Note: the PDK is modified. The flow below ran on ASAP7 with modified .lib files, in which the cells' delays, pin capacitances and power were randomly rescaled. The results are therefore not those of the original ASAP7. The other PDK files (.lef, .gds, wire RC) are unchanged.

<file path="src/rtl/onehot_event_gen.sv">
// onehot_event_gen: four raw push-button lines -> synchronise, debounce,
// rising-edge detect -> pending bits -> highest-index arbiter -> event FIFO.
// Presents one one-hot press event at a time on d_out with a valid/ready handshake.
// Optional build macro ONEHOT_EVT_DROP_OLDEST_EN: when defined, a push into a
// full FIFO with no pop overwrites the oldest entry (newest events retained);
// when undefined, the push is withheld and the event waits in pending.
module onehot_event_gen #(
  parameter int unsigned DEBOUNCE_CYCLES = 16,
  parameter int unsigned CNT_W           = 5,
  parameter int unsigned FIFO_DEPTH      = 4,
  parameter int unsigned AW              = 2
) (
  input  logic       clk,
  input  logic       rst_n,
  input  logic [3:0] btn,
  output logic [3:0] d_out,
  output logic       d_valid,
  input  logic       d_ready,
  output logic       fifo_full,
  output logic       overflow,
  input  logic       ovf_clr
);

  localparam int unsigned     NL        = 4;
  localparam logic [CNT_W-1:0] CNT_MAX  = CNT_W'(DEBOUNCE_CYCLES - 1);
  localparam logic [AW:0]      DEPTH_CNT = (AW+1)'(FIFO_DEPTH);

  // Synchroniser and debounce state
  logic [NL-1:0]    s1;
  logic [NL-1:0]    s2;
  logic [NL-1:0]    stable;
  logic [CNT_W-1:0] cnt [NL];

  // Event bookkeeping
  logic [NL-1:0]    rise;
  logic [NL-1:0]    pending;
  logic [NL-1:0]    pending_next;
  logic [NL-1:0]    clr;
  logic [1:0]       sel;
  logic [3:0]       push_word;
  logic             has_pend;
  logic             push;
  logic             pop;
  logic             drop;
  logic             merge_loss;
  logic             full;

  // FIFO storage
  logic [3:0]       mem [FIFO_DEPTH];
  logic [AW-1:0]    rd_ptr;
  logic [AW-1:0]    wr_ptr;
  logic [AW:0]      count;

  // Two-flop synchroniser per button line
  always_ff @(posedge clk) begin
    if (!rst_n) begin
      s1 <= '0;
      s2 <= '0;
    end else begin
      s1 <= btn;
      s2 <= s1;
    end
  end

  // Debounce: accept a level change after DEBOUNCE_CYCLES consecutive differing samples
  always_ff @(posedge clk) begin
    if (!rst_n) begin
      stable <= '0;
      for (int unsigned i = 0; i < NL; i++) begin
        cnt[i] <= '0;
      end
    end else begin
      for (int unsigned i = 0; i < NL; i++) begin
        if (s2[i] != stable[i]) begin
          if (cnt[i] == CNT_MAX) begin
            stable[i] <= s2[i];
            cnt[i]    <= '0;
          end else begin
            cnt[i] <= cnt[i] + CNT_W'(1);
          end
        end else begin
          cnt[i] <= '0;
        end
      end
    end
  end

  // Press detect: the stable level is about to go 0->1 on this edge
  always_comb begin
    rise = '0;
    for (int unsigned i = 0; i < NL; i++) begin
      rise[i] = s2[i] && !stable[i] && (cnt[i] == CNT_MAX);
    end
  end

  // Arbiter: highest pending index wins; decide push/pop/drop for this edge
  always_comb begin
    sel = '0;
    for (int unsigned i = 0; i < NL; i++) begin
      if (pending[i]) begin
        sel = 2'(i);
      end
    end
    has_pend  = |pending;
    full      = (count == DEPTH_CNT);
    pop       = d_valid && d_ready;
`ifdef ONEHOT_EVT_DROP_OLDEST_EN
    push      = has_pend;
    drop      = has_pend && full && !pop;
`else
    push      = has_pend && (!full || pop);
    drop      = 1'b0;
`endif
    push_word = 4'b0001 << sel;
    clr       = push ? push_word : '0;
    // A press landing on the line being cleared survives: it re-sets pending, no loss
    merge_loss   = |(rise & pending & ~clr);
    pending_next = (pending & ~clr) | rise;
  end

  // Pending press register
  always_ff @(posedge clk) begin
    if (!rst_n) begin
      pending <= '0;
    end else begin
      pending <= pending_next;
    end
  end

  // FIFO pointers and occupancy; a drop advances both pointers and keeps count
  always_ff @(posedge clk) begin
    if (!rst_n) begin
      rd_ptr <= '0;
      wr_ptr <= '0;
      count  <= '0;
    end else begin
      if (pop || drop) begin
        rd_ptr <= rd_ptr + AW'(1);
      end
      if (push) begin
        wr_ptr <= wr_ptr + AW'(1);
      end
      if (push && !pop && !drop) begin
        count <= count + (AW+1)'(1);
      end else if (pop && !push) begin
        count <= count - (AW+1)'(1);
      end
    end
  end

  // FIFO storage write
  always_ff @(posedge clk) begin
    if (rst_n && push) begin
      mem[wr_ptr] <= push_word;
    end
  end

  // Sticky overflow: a loss on this edge beats a clear request
  always_ff @(posedge clk) begin
    if (!rst_n) begin
      overflow <= 1'b0;
    end else if (merge_loss || drop) begin
      overflow <= 1'b1;
    end else if (ovf_clr) begin
      overflow <= 1'b0;
    end
  end

  // Outputs decoded from registered FIFO state only
  always_comb begin
    d_valid   = (count != '0);
    fifo_full = (count == DEPTH_CNT);
    d_out     = d_valid ? mem[rd_ptr] : '0;
  end

endmodule

</file>
<file path="config.mk">
export PLATFORM = asap7
export DESIGN_NAME = onehot_event_gen
export DESIGN_NICKNAME = d
export VERILOG_FILES = /design/src/rtl/onehot_event_gen.sv
export SDC_FILE = /design/constraint.sdc
export NUM_CORES = 1
export LEC_CHECK = 0
export ABC_AREA = 1
export BUFFER_PORTS_ARGS = -buffer_cell BUFx2_ASAP7_75t_R
export CAP_MARGIN = 5
export CORE_MARGIN = 1.2
export CORE_UTILIZATION = 43
export CORNER = WC
export DETAILED_ROUTE_END_ITERATION = 16
export SLEW_MARGIN = 0
export SYNTH_ARGS = -nofsm -noshare
export SYNTH_HDL_FRONTEND = slang
export SYNTH_SLANG_ARGS = --single-unit
export WC_NLDM_LIB_FILES = /design/modified/asap7sc7p5t_AO_RVT_SS_nldm_211120.lib /design/modified/asap7sc7p5t_INVBUF_RVT_SS_nldm_220122.lib /design/modified/asap7sc7p5t_OA_RVT_SS_nldm_211120.lib /design/modified/asap7sc7p5t_SIMPLE_RVT_SS_nldm_211120.lib /design/modified/asap7sc7p5t_SEQ_RVT_SS_nldm_220123.lib
</file>
<file path="constraint.sdc">
# times in ps, capacitances in fF
create_clock -name clk -period 1297 [get_ports clk]
set_input_delay 194.55 -clock clk [delete_from_list [all_inputs] [get_ports clk]]
set_output_delay 194.55 -clock clk [all_outputs]
set_load 10 [all_outputs]
</file>
<file path="asap7_excerpts/config.mk">
# From asap7/config.mk (excerpt)
# A value set with ?= is a default, which the design's own settings replace.
export DONT_USE_CELLS          = *x1p*_ASAP7* *xp*_ASAP7*
export DONT_USE_CELLS          += SDF* ICG*
export IO_PLACER_H             ?= M4
export IO_PLACER_V             ?= M5
export PLACE_DENSITY ?= 0.60
export MIN_ROUTING_LAYER       ?= M2
export MIN_CLK_ROUTING_LAYER   ?= M4
export MAX_ROUTING_LAYER       ?= M7
</file>
<file path="asap7_excerpts/tech.lef">
# From asap7/lef/asap7_tech_1x_201209.lef (excerpt)
LAYER M1
  TYPE ROUTING ;
  DIRECTION VERTICAL ;
  PITCH 0.036 ;
  WIDTH 0.018 ;
END M1
LAYER M2
  TYPE ROUTING ;
  DIRECTION HORIZONTAL ;
  WIDTH 0.018 ;
  PITCH 0.045 0.036 ;
END M2
LAYER M3
  TYPE ROUTING ;
  DIRECTION VERTICAL ;
  PITCH 0.036 ;
  WIDTH 0.018 ;
END M3
LAYER M4
  TYPE ROUTING ;
  DIRECTION HORIZONTAL ;
  PITCH 0.048 ;
  WIDTH 0.024 ;
END M4
LAYER M5
  TYPE ROUTING ;
  DIRECTION VERTICAL ;
  PITCH 0.048 ;
  WIDTH 0.024 ;
END M5
LAYER M6
  TYPE ROUTING ;
  DIRECTION HORIZONTAL ;
  PITCH 0.064 ;
  WIDTH 0.032 ;
END M6
LAYER M7
  TYPE ROUTING ;
  DIRECTION VERTICAL ;
  PITCH 0.064 ;
  WIDTH 0.032 ;
  TYPE ROUTING ;
  DIRECTION VERTICAL ;
END M7
# From asap7/lef/asap7sc7p5t_28_R_1x_220121a.lef (excerpt)
SITE asap7sc7p5t
  CLASS CORE ;
  SIZE 0.054 BY 0.270 ;
END asap7sc7p5t
</file>
<file path="asap7_excerpts/setRC.tcl">
# From asap7/setRC.tcl (excerpt)
# kohm/um and fF/um, for estimates until the routed wires are extracted.
set_layer_rc -layer M2 -resistance 4.62311E-02 -capacitance 1.84542E-01
set_layer_rc -layer M3 -resistance 3.63251E-02 -capacitance 1.53955E-01
set_layer_rc -layer M4 -resistance 2.03083E-02 -capacitance 1.89434E-01
set_layer_rc -layer M5 -resistance 1.93005E-02 -capacitance 1.71593E-01
set_layer_rc -layer M6 -resistance 1.18619E-02 -capacitance 1.76146E-01
set_layer_rc -layer M7 -resistance 1.25311E-02 -capacitance 1.47030E-01
set_wire_rc -signal -resistance 3.23151E-02 -capacitance 1.73323E-01
set_wire_rc -clock -resistance 5.13971E-02 -capacitance 1.44549E-01
</file>
<file path="asap7_excerpts/modified/cells.lib">
/* Modified .lib (not the original ASAP7 values) */
/* An excerpt, not the whole library; the values are the modified ones that the flow read. It holds,
   for a selection of cell families, the type with the most instances after synthesis of run 1. Some
   cells of the worst setup path after synthesis of run 1 are included. Some of that path's arcs
   have their delay table, with only the index points near the path's slews and loads. Of an arc's
   conditions, only those that set its delay on the path are kept. Further tables are examples, with
   their first few index points only. All files have the units and conditions of the first.
   Everything else is left out. */
/* /design/modified/asap7sc7p5t_AO_RVT_SS_nldm_211120.lib (modified) */
library (asap7sc7p5t_AO_RVT_SS_nldm_211120) {
  delay_model : table_lookup;
  capacitive_load_unit (1,ff);
  leakage_power_unit : "1pW";
  time_unit : "1ps";
  voltage_unit : "1V";
  nom_voltage : 0.63;
  lu_table_template (delay_template_7x7_x1) {
    variable_1 : input_net_transition;
    variable_2 : total_output_net_capacitance;
  }
  power_lut_template (power_template_7x7_x1) {
    variable_1 : input_transition_time;
    variable_2 : total_output_net_capacitance;
  }
  cell (AOI21x1_ASAP7_75t_R) {
    area : 0.11664;
    leakage_power () {
      value : 3364.31;
    }
    pin (Y) {
      direction : output;
      function : "(!A1 * !B) + (!A2 * !B)";
      max_capacitance : 23.04;
      timing () {
        related_pin : "A1";
        timing_sense : negative_unate;
        timing_type : combinational;
        cell_rise (delay_template_7x7_x1) {
          index_1 ("5, 10, 20");
          index_2 ("0.36, 0.72, 1.44");
          values ( \
            "9.87649, 11.8922, 15.7734", \
            "10.8514, 12.8818, 16.8191", \
            "12.6964, 14.8259, 18.784" \
          );
        }
      }
      internal_power () {
        related_pin : "B";
        when : "(!A1 * !A2)";
        rise_power (power_template_7x7_x1) {
          index_1 ("5, 10");
          index_2 ("0.36, 0.72, 1.44");
          values ( \
            "0.140456, 0.142176, 0.143849", \
            "0.138036, 0.138948, 0.141315" \
          );
        }
      }
    }
    pin (A1) {
      direction : input;
      capacitance : 0.854443;
    }
    pin (A2) {
      direction : input;
      capacitance : 0.734842;
    }
    pin (B) {
      direction : input;
      capacitance : 0.88507;
    }
  }
}
/* /design/modified/asap7sc7p5t_INVBUF_RVT_SS_nldm_220122.lib (modified) */
library (asap7sc7p5t_INVBUF_RVT_SS_nldm_211120) {
  lu_table_template (delay_template_7x7_x1) {
    variable_1 : input_net_transition;
    variable_2 : total_output_net_capacitance;
  }
  cell (BUFx2_ASAP7_75t_R) {
    area : 0.0729;
    leakage_power () {
      value : 1791.61;
    }
    pin (Y) {
      direction : output;
      function : "A";
      max_capacitance : 92.16;
      timing () {
        related_pin : "A";
        timing_sense : positive_unate;
        timing_type : combinational;
        cell_rise (delay_template_7x7_x1) {
          index_1 ("5, 10");
          index_2 ("1.44, 2.88, 5.76");
          values ( \
            "33.4377, 40.6956, 53.9306", \
            "36.0368, 43.3271, 56.4259" \
          );
        }
      }
    }
    pin (A) {
      direction : input;
      capacitance : 0.552085;
    }
  }
  cell (INVx1_ASAP7_75t_R) {
    area : 0.04374;
    leakage_power () {
      value : 940.52;
    }
    pin (Y) {
      direction : output;
      function : "!A";
      max_capacitance : 46.08;
      timing () {
        related_pin : "A";
        timing_sense : negative_unate;
        timing_type : combinational;
        cell_rise (delay_template_7x7_x1) {
          index_1 ("10, 20, 40");
          index_2 ("5.76, 11.52, 23.04, 46.08");
          values ( \
            "38.3675, 70.3726, 134.39, 262.39", \
            "41.502, 73.5026, 137.561, 265.373", \
            "48.1517, 80.0551, 143.88, 271.785" \
          );
        }
      }
    }
    pin (A) {
      direction : input;
      capacitance : 0.526677;
    }
  }
}
/* /design/modified/asap7sc7p5t_OA_RVT_SS_nldm_211120.lib (modified) */
library (asap7sc7p5t_OA_RVT_SS_nldm_211120) {
  lu_table_template (delay_template_7x7_x1) {
    variable_1 : input_net_transition;
    variable_2 : total_output_net_capacitance;
  }
  cell (OA21x2_ASAP7_75t_R) {
    area : 0.10206;
    leakage_power () {
      value : 4492.22;
    }
    pin (Y) {
      direction : output;
      function : "(A1 * B) + (A2 * B)";
      max_capacitance : 92.16;
      timing () {
        related_pin : "B";
        timing_sense : positive_unate;
        timing_type : combinational;
        when : "(A1 * !A2)";
        cell_rise (delay_template_7x7_x1) {
          index_1 ("80, 160, 320");
          index_2 ("5.76, 11.52");
          values ( \
            "88.0188, 113.885", \
            "104.981, 131.058", \
            "130.031, 156.43" \
          );
        }
      }
    }
    pin (A1) {
      direction : input;
      capacitance : 0.548915;
    }
    pin (A2) {
      direction : input;
      capacitance : 0.580929;
    }
    pin (B) {
      direction : input;
      capacitance : 0.568821;
    }
  }
}
/* /design/modified/asap7sc7p5t_SIMPLE_RVT_SS_nldm_211120.lib (modified) */
library (asap7sc7p5t_SIMPLE_RVT_SS_nldm_211120) {
  lu_table_template (delay_template_7x7_x1) {
    variable_1 : input_net_transition;
    variable_2 : total_output_net_capacitance;
  }
  power_lut_template (power_template_7x7_x1) {
    variable_1 : input_transition_time;
    variable_2 : total_output_net_capacitance;
  }
  cell (AND2x2_ASAP7_75t_R) {
    area : 0.08748;
    leakage_power () {
      value : 2168.12;
    }
    pin (Y) {
      direction : output;
      function : "(A * B)";
      max_capacitance : 92.16;
    }
    pin (A) {
      direction : input;
      capacitance : 0.55042;
    }
    pin (B) {
      direction : input;
      capacitance : 0.603177;
    }
  }
  cell (AND3x1_ASAP7_75t_R) {
    area : 0.08748;
    pin (Y) {
      direction : output;
      function : "(A * B * C)";
      max_capacitance : 46.08;
      timing () {
        related_pin : "B";
        timing_sense : positive_unate;
        timing_type : combinational;
        cell_fall (delay_template_7x7_x1) {
          index_1 ("80, 160");
          index_2 ("0.72, 1.44, 2.88");
          values ( \
            "42.8572, 47.3463, 55.2316", \
            "53.8474, 58.7605, 66.966" \
          );
        }
      }
    }
    pin (A) {
      direction : input;
      capacitance : 0.674862;
    }
    pin (B) {
      direction : input;
      capacitance : 0.628694;
    }
    pin (C) {
      direction : input;
      capacitance : 0.627722;
    }
  }
  cell (FAx1_ASAP7_75t_R) {
    area : 0.20412;
    leakage_power () {
      value : 4828.44;
    }
    pin (CON) {
      direction : output;
      function : "(!A * !B) + (!A * !CI) + (!B * !CI)";
      max_capacitance : 46.08;
      timing () {
        related_pin : "A";
        timing_sense : negative_unate;
        timing_type : combinational;
        cell_rise (delay_template_7x7_x1) {
          index_1 ("5, 10, 20");
          index_2 ("0.72, 1.44");
          values ( \
            "23.5095, 31.0305", \
            "24.8828, 32.4267", \
            "27.3085, 34.8792" \
          );
        }
      }
    }
    pin (SN) {
      direction : output;
      function : "(A * B * !CI) + (A * !B * CI) + (!A * B * CI) + (!A * !B * !CI)";
      max_capacitance : 46.08;
    }
    pin (A) {
      direction : input;
      capacitance : 2.03452;
    }
    pin (B) {
      direction : input;
      capacitance : 2.22612;
    }
    pin (CI) {
      direction : input;
      capacitance : 1.68928;
    }
  }
  cell (NAND2x1_ASAP7_75t_R) {
    area : 0.08748;
    leakage_power () {
      value : 1193.28;
    }
    pin (Y) {
      direction : output;
      function : "(!A) + (!B)";
      max_capacitance : 46.08;
      timing () {
        related_pin : "A";
        timing_sense : negative_unate;
        timing_type : combinational;
        cell_rise (delay_template_7x7_x1) {
          index_1 ("5, 10");
          index_2 ("0.72, 1.44, 2.88");
          values ( \
            "22.7953, 30.0233, 44.1749", \
            "25.2991, 32.5893, 46.7996" \
          );
        }
      }
    }
    pin (A) {
      direction : input;
      capacitance : 1.10063;
    }
    pin (B) {
      direction : input;
      capacitance : 1.10009;
    }
  }
  cell (NOR2x1_ASAP7_75t_R) {
    area : 0.08748;
    leakage_power () {
      value : 1839.44;
    }
    pin (Y) {
      direction : output;
      function : "(!A * !B)";
      max_capacitance : 46.08;
      timing () {
        related_pin : "A";
        timing_sense : negative_unate;
        timing_type : combinational;
        cell_rise (delay_template_7x7_x1) {
          index_1 ("5, 10");
          index_2 ("0.72, 1.44");
          values ( \
            "15.4786, 20.6402", \
            "17.2902, 22.4902" \
          );
        }
      }
      internal_power () {
        related_pin : "B";
        rise_power (power_template_7x7_x1) {
          index_1 ("5, 10");
          index_2 ("0.72, 1.44, 2.88");
          values ( \
            "0.152204, 0.154419, 0.155635", \
            "0.148123, 0.15078, 0.153003" \
          );
        }
      }
    }
    pin (A) {
      direction : input;
      capacitance : 0.808576;
    }
    pin (B) {
      direction : input;
      capacitance : 0.821862;
    }
  }
  cell (OR2x2_ASAP7_75t_R) {
    area : 0.08748;
    leakage_power () {
      value : 2362.32;
    }
    pin (Y) {
      direction : output;
      function : "(A) + (B)";
      max_capacitance : 92.16;
      timing () {
        related_pin : "A";
        timing_sense : positive_unate;
        timing_type : combinational;
        cell_rise (delay_template_7x7_x1) {
          index_1 ("5, 10");
          index_2 ("1.44, 2.88");
          values ( \
            "23.5892, 28.3874", \
            "25.292, 30.0857" \
          );
        }
      }
    }
    pin (A) {
      direction : input;
      capacitance : 0.506146;
    }
    pin (B) {
      direction : input;
      capacitance : 0.520898;
    }
  }
}
/* /design/modified/asap7sc7p5t_SEQ_RVT_SS_nldm_220123.lib (modified) */
library (asap7sc7p5t_SEQ_RVT_SS_nldm_220123) {
  lu_table_template (delay_template_7x7) {
    variable_1 : input_net_transition;
    variable_2 : total_output_net_capacitance;
  }
  power_lut_template (passive_power_template_7x1) {
    variable_1 : input_transition_time;
  }
  cell (DFFHQNx1_ASAP7_75t_R) {
    area : 0.2916;
    leakage_power () {
      value : 3998.26;
    }
    pin (QN) {
      direction : output;
      function : "IQN";
      max_capacitance : 46.08;
      timing () {
        related_pin : "CLK";
        timing_sense : non_unate;
        timing_type : rising_edge;
        cell_fall (delay_template_7x7) {
          index_1 ("5, 10");
          index_2 ("5.76, 11.52");
          values ( \
            "165.147, 212.258", \
            "167.906, 215.009" \
          );
        }
      }
    }
    pin (CLK) {
      direction : input;
      capacitance : 0.491302;
      internal_power () {
        when : "(!D * !QN)";
        fall_power (passive_power_template_7x1) {
          index_1 ("5, 10, 20");
          values ( \
            "0.279807, 0.278503, 0.275963" \
          );
        }
      }
    }
    pin (D) {
      direction : input;
      capacitance : 0.577199;
    }
    ff (IQN,IQNN) {
      clocked_on : "CLK";
      next_state : "!D";
    }
  }
}
</file>
The following results are with the modified .lib, not the original.
; ---- Use of the excerpt's cells after synthesis of run 1
[synth_cells_by_type]
columns = cell, n, total_area_um2
row1 = DFFHQNx1, 62, 18.079
row2 = INVx1, 56, 2.449
row3 = NOR2x1, 48, 4.199
row4 = AOI21x1, 28, 3.266
row5 = OA21x2, 25, 2.552
row6 = AND2x2, 19, 1.662
row7 = AND3x1, 18, 1.575
row8 = NAND2x1, 9, 0.787
row9 = OR2x2, 5, 0.437
row10 = BUFx2, 3, 0.219
row11 = FAx1, 1, 0.204
row12 = types not in the excerpt (12), 40, 4.768
row13 = all cells, 314, 40.197

; ---- Cell delays on the worst setup path before layout of run 1
; OpenSTA, ideal clock, no wires.
[synth_path_start]
path_kind = register to output
launch_clk_at_ps = 0.0
[synth_arcs]
columns = cell, arc, edge_in_out, input_transition_ps, load_cap_fF, arc_delay_ps
row1 = DFFHQNx1, CLK to QN, rise to fall, 0.0, 6.24, 166.3
row2 = AND3x1, B to Y, fall to fall, 129.9, 0.53, 48.4
row3 = INVx1, A to Y, fall to rise, 15.2, 12.28, 76.2
row4 = OA21x2, B to Y, rise to rise, 153.8, 10.00, 122.9
[synth_path_end]
arrival_time_ps = 413.8
t_required_ps = 1102.4
setup_slack_ps = 688.6

The following results are with the modified .lib, not the original.
==> summary.md, run 1 <==
| Metric | Value |
|---|---|
| Worst-path clk slew | `75 ps` |
| Post-synthesis async set-or-reset flop share | `0%` |
| CP max FO | `9` |
| Commonest cells in the netlist | `DFFHQNx1, INVx1, NOR2x1` |
| Top cell type by total area after synthesis | `DFFHQNx1` |
| Routed Antenna Nets | `0` |
| Tmin final | `about 850 ps` |
| Fin. Hold Viols | `0` |
| Syn_area_per_cell | `0.128 um2` |
| Vias in the first global route | `around 2.3k` |
| Final net count | `between 300 and 400` |
| Post-synth top flop | `DFFHQNx1` |
| Residual DRC | `0` |
| Ratio of cells with drive above 1 in the final layout | `24.1%` |
| CP max stage delay | `roughly 200 ps` |
| Peak supply drop | `~0.0010 V` |
| CTS tree | `built` |
| Combinational family with the most area after synthesis | `simple AND/OR/NAND/NOR gates` |
| Post-synthesis simple-gate area fraction | `a little over a quarter` |
| Final Cell Area | `44.0 um2` |
| Worst EP required | `approximately 1100 ps` |
| CP startpoint kind | `register` |
| Slowest stage cell on the critical path | `DFFHQNx1` |
| Ys Warns | `1` |
| Max Cap Violations | `0` |
| Complex-gate fraction of the synthesized area | `between 20% and 30%` |
| Final setup vio count | `0` |
| Root Driver | `BUFx2` |
| CTS sink cnt | `just over 60` |
| Number of synthesized register bits | `62` |
| GRT Residual Overflow | `0` |
| Htree depth | `3` |
| Xor/xnor share of the synthesized area | `0%` |
| Area share of fa/ha/maj cells after synthesis | `less than 1%` |
| Initial core utilization | `44.3%` |
| DIE WIDTH | `approximately 12 um` |
| WL/cell | `~1.3 um` |
| Setup Buffers After CTS | `0` |
| Fmax | `about 1200 MHz` |
| Post-synth design cell area | `~40 um2` |
| # port buffers | `14` |
| Via-to-Cell Ratio | `~5.6` |
| Detail Placement HPWL | `just over 400 um` |
| Clk buf depth | `2` |
| Area after DPL | `~43 um2` |
| Hold crit path type | `primary input to register` |
| Synth Instances | `314` |
| Syn-to-layout area delta | `9.50%` |
| Unrepaired setup endpoints after global routing | `no` |
| Min Hold Slack | `65.1 ps` |
| Most frequent CP cell | `OA21x2` |
| Outcome | `completed` |
| Synth cell types | `23` |
| Slew Viols, Final | `0` |
| Worst-Skew Late Latency | `141 ps` |
| Critical Path AT | `~660 ps` |
| Io pins | `15` |
| # rows | `35` |
| Top cell type's share of synthesized area | `approximately 45%` |
| Cts repair resizes | `0` |
| Hold buffers post-CTS | `0` |
| DRT iter0 DRCs | `43` |
| Placeable Area | `90.8 um2` |
| Fin Setup TNS | `0 ps` |
| Vias | `approximately 2.3k` |
| Least-Margin Pin Slew | `214 ps` |
| Diode count | `0` |
| Inserted Clock Buffers | `9` |
| Worst-path cell chain | `INVx1 -> OA21x2 -> OA21x2 -> OA21x2 -> BUFx2` |
| Crit Path Class | `register to output pin` |
| Total GRT Usage | `5.01%` |
| Period utilisation layout | `between 60 and 70%` |
| Largest net degree at the start of global routing | `18` |
| Die area | `between 100 and 150 um2` |
| Pwr dens | `just under 2000 mW/mm2` |
| Drt total wl | `about 550 um` |
| Gpl congestion | `around 0.52` |
| First-pass GRT wire length | `~960 um` |
| Die H | `12.1 um` |
| Final Skew | `between 10 and 15 ps` |
| Slew HR | `33.0%` |
| Lkg Pwr | `roughly 700 nW` |
| Drt pass-1 iters | `4` |
| Crit end category | `output pin` |
| Sequential-to-total area share from yosys stat | `~45%` |
| Synth top area cells | `DFFHQNx1, NOR2x1, AOI21x1` |
| Most frequent cell after synthesis | `DFFHQNx1` |
| Syn nets | `~320` |
## logic make-up after synthesis
logic type,count (synthesis)
buffers and inverters,61
and+or+nand+nor,114
adders and majority gates,1
DFF,62
AOI/OAI and AO/OA,76
## worst max-delay path, delay by kind of cell, from the launching register on
family / cells / cell delay, ps
AO/OA/AOI/OAI: 3 / 164
buffers and inverters: 2 / 148
flip-flops: 1 / 204
## state kept, by name, summed over array words and instances, names as in the netlist, named ones only
name and cells:
mem 16, s1 4, count 3, overflow 1, wr_ptr 2, cnt 20
s2 4, pending 4, rd_ptr 2, stable 4
## power by group
group	switching, W	internal, W	total [W]
registers	0.00000346	0.0000300	0.0000337
logic	0.0000201	0.00000908	0.0000297
clock network	0.0000167	0.00000564	0.0000224
total	0.0000403	0.0000447	0.0000857
## path summary, 6_finish.rpt
check | to | slack, ps | from | depth (start not counted)
hold reg to reg | s2[1] | 94 | s1[1] | 1
setup reg to reg | count[2] | 740 | pending[3] | 9
setup / recovery | d_out[1] | 444 | register | 5
hold / removal | s1[1] | 65 | btn[1] | 2
## final cells by class
| class | count | area (um2) |
|---|---|---|
| fill | 488 | 46.8 |
| multi-input combinational | 191 | 19.2 |
| sequential | 62 | 18.1 |
| inverter | 57 | 2.54 |
| tap | 70 | 2.04 |
| timing repair buffer | 14 | 1.02 |
| clock buffer | 9 | 0.656 |
| clock inverter | 7 | 0.467 |
## cells in the final DEF (no fill, tap or decap)
cell type / Yosys / final
NAND2x1: 9 / 9
OAI21x1: 2 / 2
OR3x1: 5 / 5
AO31x2: 2 / 2
AND3x1: 18 / 18
INVx1: 56 / 58
NOR2x2: 1 / 1
AND2x2: 19 / 19
AO21x1: 14 / 14
INVx4: 1 / 3
BUFx2: 3 / 23
NOR3x1: 5 / 5
AOI21x1: 28 / 28
DFFHQNx1: 62 / 62
AND3x2: 1 / 1
AOI22x1: 2 / 2
INVx3: 0 / 2
OR4x1: 3 / 3
NOR2x1: 48 / 48
INVx2: 0 / 1
OA21x2: 25 / 25
FAx1: 1 / 1
AOI211x1: 3 / 3
OR2x2: 5 / 5
## metrics by stage
| stage | power (W) | util [%] | cells | worst slack (ps) |
|---|---|---|---|---|
| 6_report | 0.0000857 | 48.5 | 410 | 444 |
| 3_3_place_gp | 0.0000646 | 47.2 | 394 | 624 |
| 2_1_floorplan | 0.0000602 | - | 314 | 689 |
| 5_1_grt | 0.0000902 | 48.5 | 410 | 413 |
| 4_1_cts | 0.0000869 | 48.5 | 410 | 436 |
| 3_5_place_dp | 0.0000648 | 47.2 | 394 | 616 |
## routing by layer
layer | GRT usage [%] | up-vias | wire, um
M2 | 11.3 | 1198 | 258
M6 | 0 | 0 | 0
M4 | 1.78 | 14 | 26
M5 | 2.17 | 0 | 12
M7 | 0 | - | 0
M3 | 9.37 | 48 | 248
M1 | - | 1042 | -
Note: power is estimated with default switching activity, not from simulation.
==> run 2, diff against run 1 <==
==> constraint.sdc (replaced) <==
# times in ps, capacitances in fF
create_clock -name clk -period 710 [get_ports clk]
set_input_delay 106.5 -clock clk [delete_from_list [all_inputs] [get_ports clk]]
set_output_delay 106.5 -clock clk [all_outputs]
set_load 10 [all_outputs]
The following results are with the modified .lib, not the original.
==> run 2 against run 1 <==
  * Final area is 0.96% higher
  * Clock power is 69% higher
  * Sequential share of layout area is 0.39 points lower
  * Global-route usage hardly changed
  * Count of clock-buffer cells in the layout stayed put
  * Largest cell class unchanged
  * Highest routed layer unchanged
==> summary.md, run 2 (synthesized netlist as in run 1, its figures left out) <==
| Metric | Value |
|---|---|
| Slowest stage cell on the critical path | `DFFHQNx1` |
| Syn-to-layout area delta | `10.6%` |
| Commonest non-fill, non-tap cell in the layout | `DFFHQNx1` |
| # rows | `35 (unchanged)` |
| Fill cells | `498 (+2.0%)` |
| Worst R2R Setup Slack | `174 ps (-566 ps)` |
| Routed Antenna Nets | `0 (unchanged)` |
| PnR Total Power | `0.000155 W (+80%)` |
| Hold wc startpoint | `btn[1]` |
| Top flop regs | `cnt (20), mem (16)` |
| Placeable Area | `90.8 um2 (unchanged)` |
| CTS sink cnt | `62 (unchanged)` |
| CP startpoint kind | `register` |
| Fmax | `around 1500 MHz` |
| Worst-path cell chain | `BUFx3 -> OA21x2 -> OA21x2 -> OA21x2 -> BUFx3` |
| Slew HR | `44.6% (+12 points)` |
| Hold crit path type | `primary input to register` |
| Unrepaired setup endpoints after global routing | `no` |
| Max Cap Violations | `0 (unchanged)` |
| DRT iter0 DRCs | `50 (+16%)` |
| Pwr dens | `3480 mW/mm2 (+79%)` |
| Crit Path Class | `register to output pin` |
| Outcome | `completed` |
| Fin. Hold Viols | `0 (unchanged)` |
| Htree depth | `3 (unchanged)` |
| Final net count | `352 (+2.3%)` |
| Diode count | `0 (unchanged)` |
| Period utilisation layout | `between 90% and 100%` |
| WL/cell | `1.32 um (-1.0%)` |
| Crit end category | `output pin` |
| Peak supply drop | `0.00147 V (+41%)` |
| Initial core utilization | `44.3% (unchanged)` |
| Worst EP required | `604 ps (-499 ps)` |
| Most frequent CP cell | `OA21x2` |
| Most flop-heavy register | `cnt` |
| Max reg flops | `20 (unchanged)` |
| Die area | `146 um2 (unchanged)` |
| Gpl congestion | `0.549 (+5.2%)` |
| DIE WIDTH | `12.1 um (unchanged)` |
| Worst-path clk slew | `66 ps (-9 ps)` |
| FF-to-FF Start | `pending[3]` |
| First-pass GRT wire length | `963 um (+0.52%)` |
| Slew Viols, Final | `0 (unchanged)` |
| Total GRT Usage | `5.01% (+0.0064 points)` |
| Fin Setup TNS | `0 ps (unchanged)` |
| Lkg Pwr | `708 nW (+0.86%)` |
| Worst hold stages | `3 (+1)` |
| Inserted Clock Buffers | `9 (unchanged)` |
| Io pins | `15 (unchanged)` |
| Critical Path AT | `561 ps (-98 ps)` |
| # port buffers | `14 (unchanged)` |
| Final setup vio count | `0 (unchanged)` |
| Residual DRC | `0 (unchanged)` |
| CP max stage delay | `144 ps (-60 ps)` |
| Ratio of cells with drive above 1 in the final layout | `25.8% (+1.7 points)` |
| Drt pass-1 iters | `2 (-2)` |
| Final Skew | `12.1 ps (-2.18 ps)` |
| Clk buf depth | `2 (unchanged)` |
| CTS tree | `built` |
| Vias in the first global route | `2305 (+0.79%)` |
| GRT Residual Overflow | `0 (unchanged)` |
| Detail Placement HPWL | `419 um (+1.2%)` |
| Worst-Skew Late Latency | `136 ps (-5 ps)` |
| CP max FO | `8 (-1)` |
| RR Endpoint | `count[2]` |
| WHS Endpoint | `s1[1]` |
| Least-Margin Pin Slew | `177 ps (-37.0 ps)` |
| Vias | `2361 (+2.6%)` |
| Root Driver | `BUFx2` |
| Die H | `12.1 um (unchanged)` |
| Commonest cells after routing, fill and taps aside | `DFFHQNx1, INVx1, NOR2x1` |
| Largest net degree at the start of global routing | `15 (-3)` |
| Tmin final | `667 ps` |
| Drt total wl | `547 um (+0.18%)` |
| Via-to-Cell Ratio | `5.69 (+1.3%)` |
| Reg2Reg Depth | `9 (unchanged)` |
run 2: cell types whose count changed in the layout (fill, tap and decap cells not counted):
cell and delta:
INVx2 +2, BUFx2 +5, BUFx3 +3, INVx1 -2, INVx4 -1, INVx3 -2
run 2: what timing repair did:
| action | in CTS | in global routing |
|---|---|---|
| hold buffers | 4 | 1 |
| setup endpoints to repair | 0 | 2 |
| gates resized for setup | 0 | 3 |
| setup buffers | 0 | 1 |
| hold endpoints to repair | 4 | 1 |
run 2: per-layer routing:
layer / up-vias / track usage, % / wire length, um
M7: - / 0 / 0
M6: 0 / 0 / 0
M5: 0 / 2.45 / 17
M4: 18 / 1.60 / 26
M3: 50 / 9.28 / 247
M2: 1238 / 11.3 / 256
M1: 1055 / - / -
run 2: how the worst max path moves through the flow:
stage | from | end | slack, ps | cells past startpoint
after global placement | rst_n | cnt[1][1] | 181 | 6
final | register | d_out[2] | 43 | 5
after floorplan | count[0] | count[2] | 175 | 9
after global routing | count[0] | d_out[0] | 10 | 4
after detailed placement | rst_n | cnt[0][1] | 174 | 6
after CTS | register | d_out[1] | 8 | 5
run 2: critical path, delay by kind of cell (launching register included):
family                 cells  cell delay, ps
buffers and inverters      2             133
AO/OA/AOI/OAI              3             147
flip-flops                 1             144
run 2: layout make-up:
class                   instances  area (um2)  area share (%)
clock buffers                   9       0.656            1.48
flip-flops and latches         62        18.1            40.7
clock inverters                 4       0.262           0.591
multi-input cells             191        19.2            43.2
inverters                      57        2.54            5.71
well taps                      70        2.04            4.59
repair buffers                 22        1.65            3.71
run 2: stage by stage:
| step | instance area (um2) | hold slack, ps | worst slack [ps] | instances | utilization (%) |
|---|---|---|---|---|---|
| 6_report | 44.4 | 19.9 | 42.8 | 415 | 48.9 |
| 2_1_floorplan | 40.2 | 102 | 175 | 314 | - |
| 3_3_place_gp | 43.0 | 104 | 181 | 396 | 47.4 |
| 5_1_grt | 44.4 | 2.70 | 9.93 | 415 | 48.9 |
| 3_5_place_dp | 43.0 | 106 | 174 | 396 | 47.4 |
| 4_1_cts | 44.3 | 0.579 | 8.24 | 413 | 48.7 |
run 2: where the power goes:
part	switching (W)	total (W)	internal (W)	leakage [nW]
clock	0.0000284	0.0000378	0.00000942	12.8
sequential	0.00000533	0.0000603	0.0000547	212
combinational	0.0000382	0.0000564	0.0000178	483
==> run 3, diff against run 2 <==
==> constraint.sdc (replaced) <==
# times in ps, capacitances in fF
create_clock -name clk -period 710 [get_ports clk]
set_input_delay 106.5 -clock clk [delete_from_list [all_inputs] [get_ports clk]]
set_output_delay 106.5 -clock clk [all_outputs]
set_load 2 [all_outputs]
The following results are with the modified .lib, not the original.
==> run 3 against run 2 <==
  * Clock power rose by 9.5%
  * Via count rose by 0.55%
  * Final area rose by 1.0%
  * Non-clock buffer count rose by 4
  * Global-route usage rose by 0.079 points
  * Die area did not move
  * Register-to-register slack improved by 5 ps
  * Fmax fell by 2.5%
  * Flip-flop and latch count did not move
==> summary.md, run 3 (synthesized netlist as in run 1, its figures left out) <==
| Metric | Value |
|---|---|
| Outcome | `completed` |
| Most frequent CP cell | `OA21x2` |
| Hold wc startpoint | `btn[2]` |
| Placeable Area | `90.8 um2 (unchanged)` |
| DRT iter0 DRCs | `59 (+18%)` |
| Slowest stage cell on the critical path | `DFFHQNx1` |
| Hold crit path type | `primary input to register` |
| Worst EP required | `604 ps (about the same)` |
| CTS sink cnt | `62 (unchanged)` |
| Max reg flops | `20 (unchanged)` |
| CTS tree | `built` |
| Fmax | `1460 MHz (-2.5%)` |
| FF-to-FF Start | `pending[3]` |
| Fin Setup TNS | `0 ps (unchanged)` |
| Io pins | `15 (unchanged)` |
| Period utilisation layout | `96.4% (+2.4 points)` |
| Routed Antenna Nets | `0 (unchanged)` |
| Die H | `12.1 um (unchanged)` |
| M3 wire length | `247 um (unchanged)` |
| M4 WL post-DR | `33 um (+27%)` |
| Slew HR | `43.8% (-0.82 points)` |
| Clk buf depth | `2 (unchanged)` |
| Most flop-heavy register | `cnt` |
| Vias in the first global route | `2276 (-1.3%)` |
| Detail Placement HPWL | `415 um (-0.86%)` |
| CP delay by family, top | `flip-flops` |
| Slew Viols, Final | `0 (unchanged)` |
| Crit Path Class | `register to output pin` |
| CP max FO | `7 (-1)` |
| Pwr dens | `3170 mW/mm2 (-8.9%)` |
| Root Driver | `BUFx2` |
| Residual DRC | `0 (unchanged)` |
| Peak supply drop | `0.00104 V (-29%)` |
| Least-Margin Pin Slew | `180 ps (+2.61 ps)` |
| # rows | `35 (unchanged)` |
| Commonest non-fill, non-tap cell in the layout | `DFFHQNx1` |
| Final Skew | `15.7 ps (+3.63 ps)` |
| Max Cap Violations | `0 (unchanged)` |
| GRT Residual Overflow | `0 (unchanged)` |
| CP max stage delay | `156 ps (+12 ps)` |
| Gpl congestion | `0.565 (+2.8%)` |
| Htree depth | `3 (unchanged)` |
| Fill cells | `481 (-3.4%)` |
| Total GRT Usage | `5.09% (+0.079 points)` |
| Vias | `2374 (+0.55%)` |
| Drt pass-1 iters | `2 (unchanged)` |
| Fin. Hold Viols | `0 (unchanged)` |
| Initial core utilization | `44.3% (unchanged)` |
| Crit end category | `output pin` |
| Syn-to-layout area delta | `11.7%` |
| Worst R2R Setup Slack | `179 ps (+5 ps)` |
| CP startpoint kind | `register` |
| Setup Buffers After CTS | `0 (unchanged)` |
| Hold buffers post-CTS | `8 (+4)` |
| Lkg Pwr | `714 nW (+0.85%)` |
| Commonest cells after routing, fill and taps aside | `DFFHQNx1, INVx1, NOR2x1` |
| First-pass GRT wire length | `994 um (+3.2%)` |
| Largest net degree at the start of global routing | `17 (+2)` |
| # port buffers | `14 (unchanged)` |
| Min Hold Slack | `16.8 ps (-3.14 ps)` |
| Ratio of cells with drive above 1 in the final layout | `26.7% (+0.91 points)` |
| Utilization after layout | `49.4% (+0.50 points)` |
| Diode count | `0 (unchanged)` |
| Inserted Clock Buffers | `9 (unchanged)` |
| Worst-path cell chain | `BUFx2 -> OA21x2 -> OA21x2 -> OA21x2 -> BUFx2` |
| Unrepaired setup endpoints after global routing | `no` |
| WL/cell | `1.33 um (+0.68%)` |
| Via-to-Cell Ratio | `5.63 (-1.1%)` |
| Die area | `146 um2 (unchanged)` |
| CP Buf/Inv Count | `2 (unchanged)` |
| Worst-Skew Late Latency | `141 ps (+5 ps)` |
| Final setup vio count | `0 (unchanged)` |
| Cts repair resizes | `0 (unchanged)` |
| Worst-path clk slew | `72 ps (+7 ps)` |
| Top flop regs | `cnt (20), mem (16)` |
| DIE WIDTH | `12.1 um (unchanged)` |
| Drt total wl | `560 um (+2.4%)` |
| Final net count | `356 (+1.1%)` |
| Tmin final | `684 ps (+17.0 ps)` |
| M2 wire length | `266 um (+3.9%)` |
| Critical Path AT | `578 ps (+17 ps)` |
## run 3: final cells by class
cell class | count | area, um2 | share of cell area (%)
Clock buffer | 9 | 0.656 | 1.46
Tap cell | 70 | 2.04 | 4.55
Sequential cell | 62 | 18.1 | 40.3
Timing Repair Buffer | 26 | 1.90 | 4.22
Clock inverter | 7 | 0.467 | 1.04
Multi-Input combinational cell | 191 | 19.2 | 42.8
Inverter | 57 | 2.54 | 5.65
## run 3: worst reg2reg max path, delay by kind of cell, from the launching register on
family	cells	stage delay, ps
buf+inv	2	52
compound gates	3	98
simple gates	3	139
fa+ha+maj	1	32
flops	1	187
## run 3: final timing paths
check | end | depth (start not counted)
max | d_out[2] | 5
min | s1[2] | 3
max reg2reg | count[2] | 9
min reg2reg | s2[2] | 1
## run 3: stage by stage
step / total power, W / area, um2 / worst slack (ps) / instances
detailed placement: 0.000103 / 43.1 / 193 / 397
floorplan: 0.0000939 / 40.2 / 216 / 314
global placement: 0.000103 / 43.1 / 200 / 397
CTS: 0.000144 / 44.8 / 21.4 / 421
global route: 0.000150 / 44.9 / 1.10 / 422
finish: 0.000142 / 44.9 / 25.9 / 422
## run 3: report_power, final
part           internal (W)  switching (W)  total (W)
Combinational     0.0000172      0.0000225  0.0000402
Clock             0.0000103      0.0000311  0.0000414
Sequential        0.0000548     0.00000561  0.0000606
Total             0.0000823      0.0000593   0.000142
## run 3: layer usage
metal | vias up | GRT usage, % | part of all wire, %
M7 | - | 0 | 0
M6 | 0 | 0 | 0
M5 | 0 | 1.87 | 2.3
M4 | 14 | 1.92 | 5.9
M3 | 74 | 9.16 | 44
M2 | 1220 | 12.1 | 48
M1 | 1066 | - | -
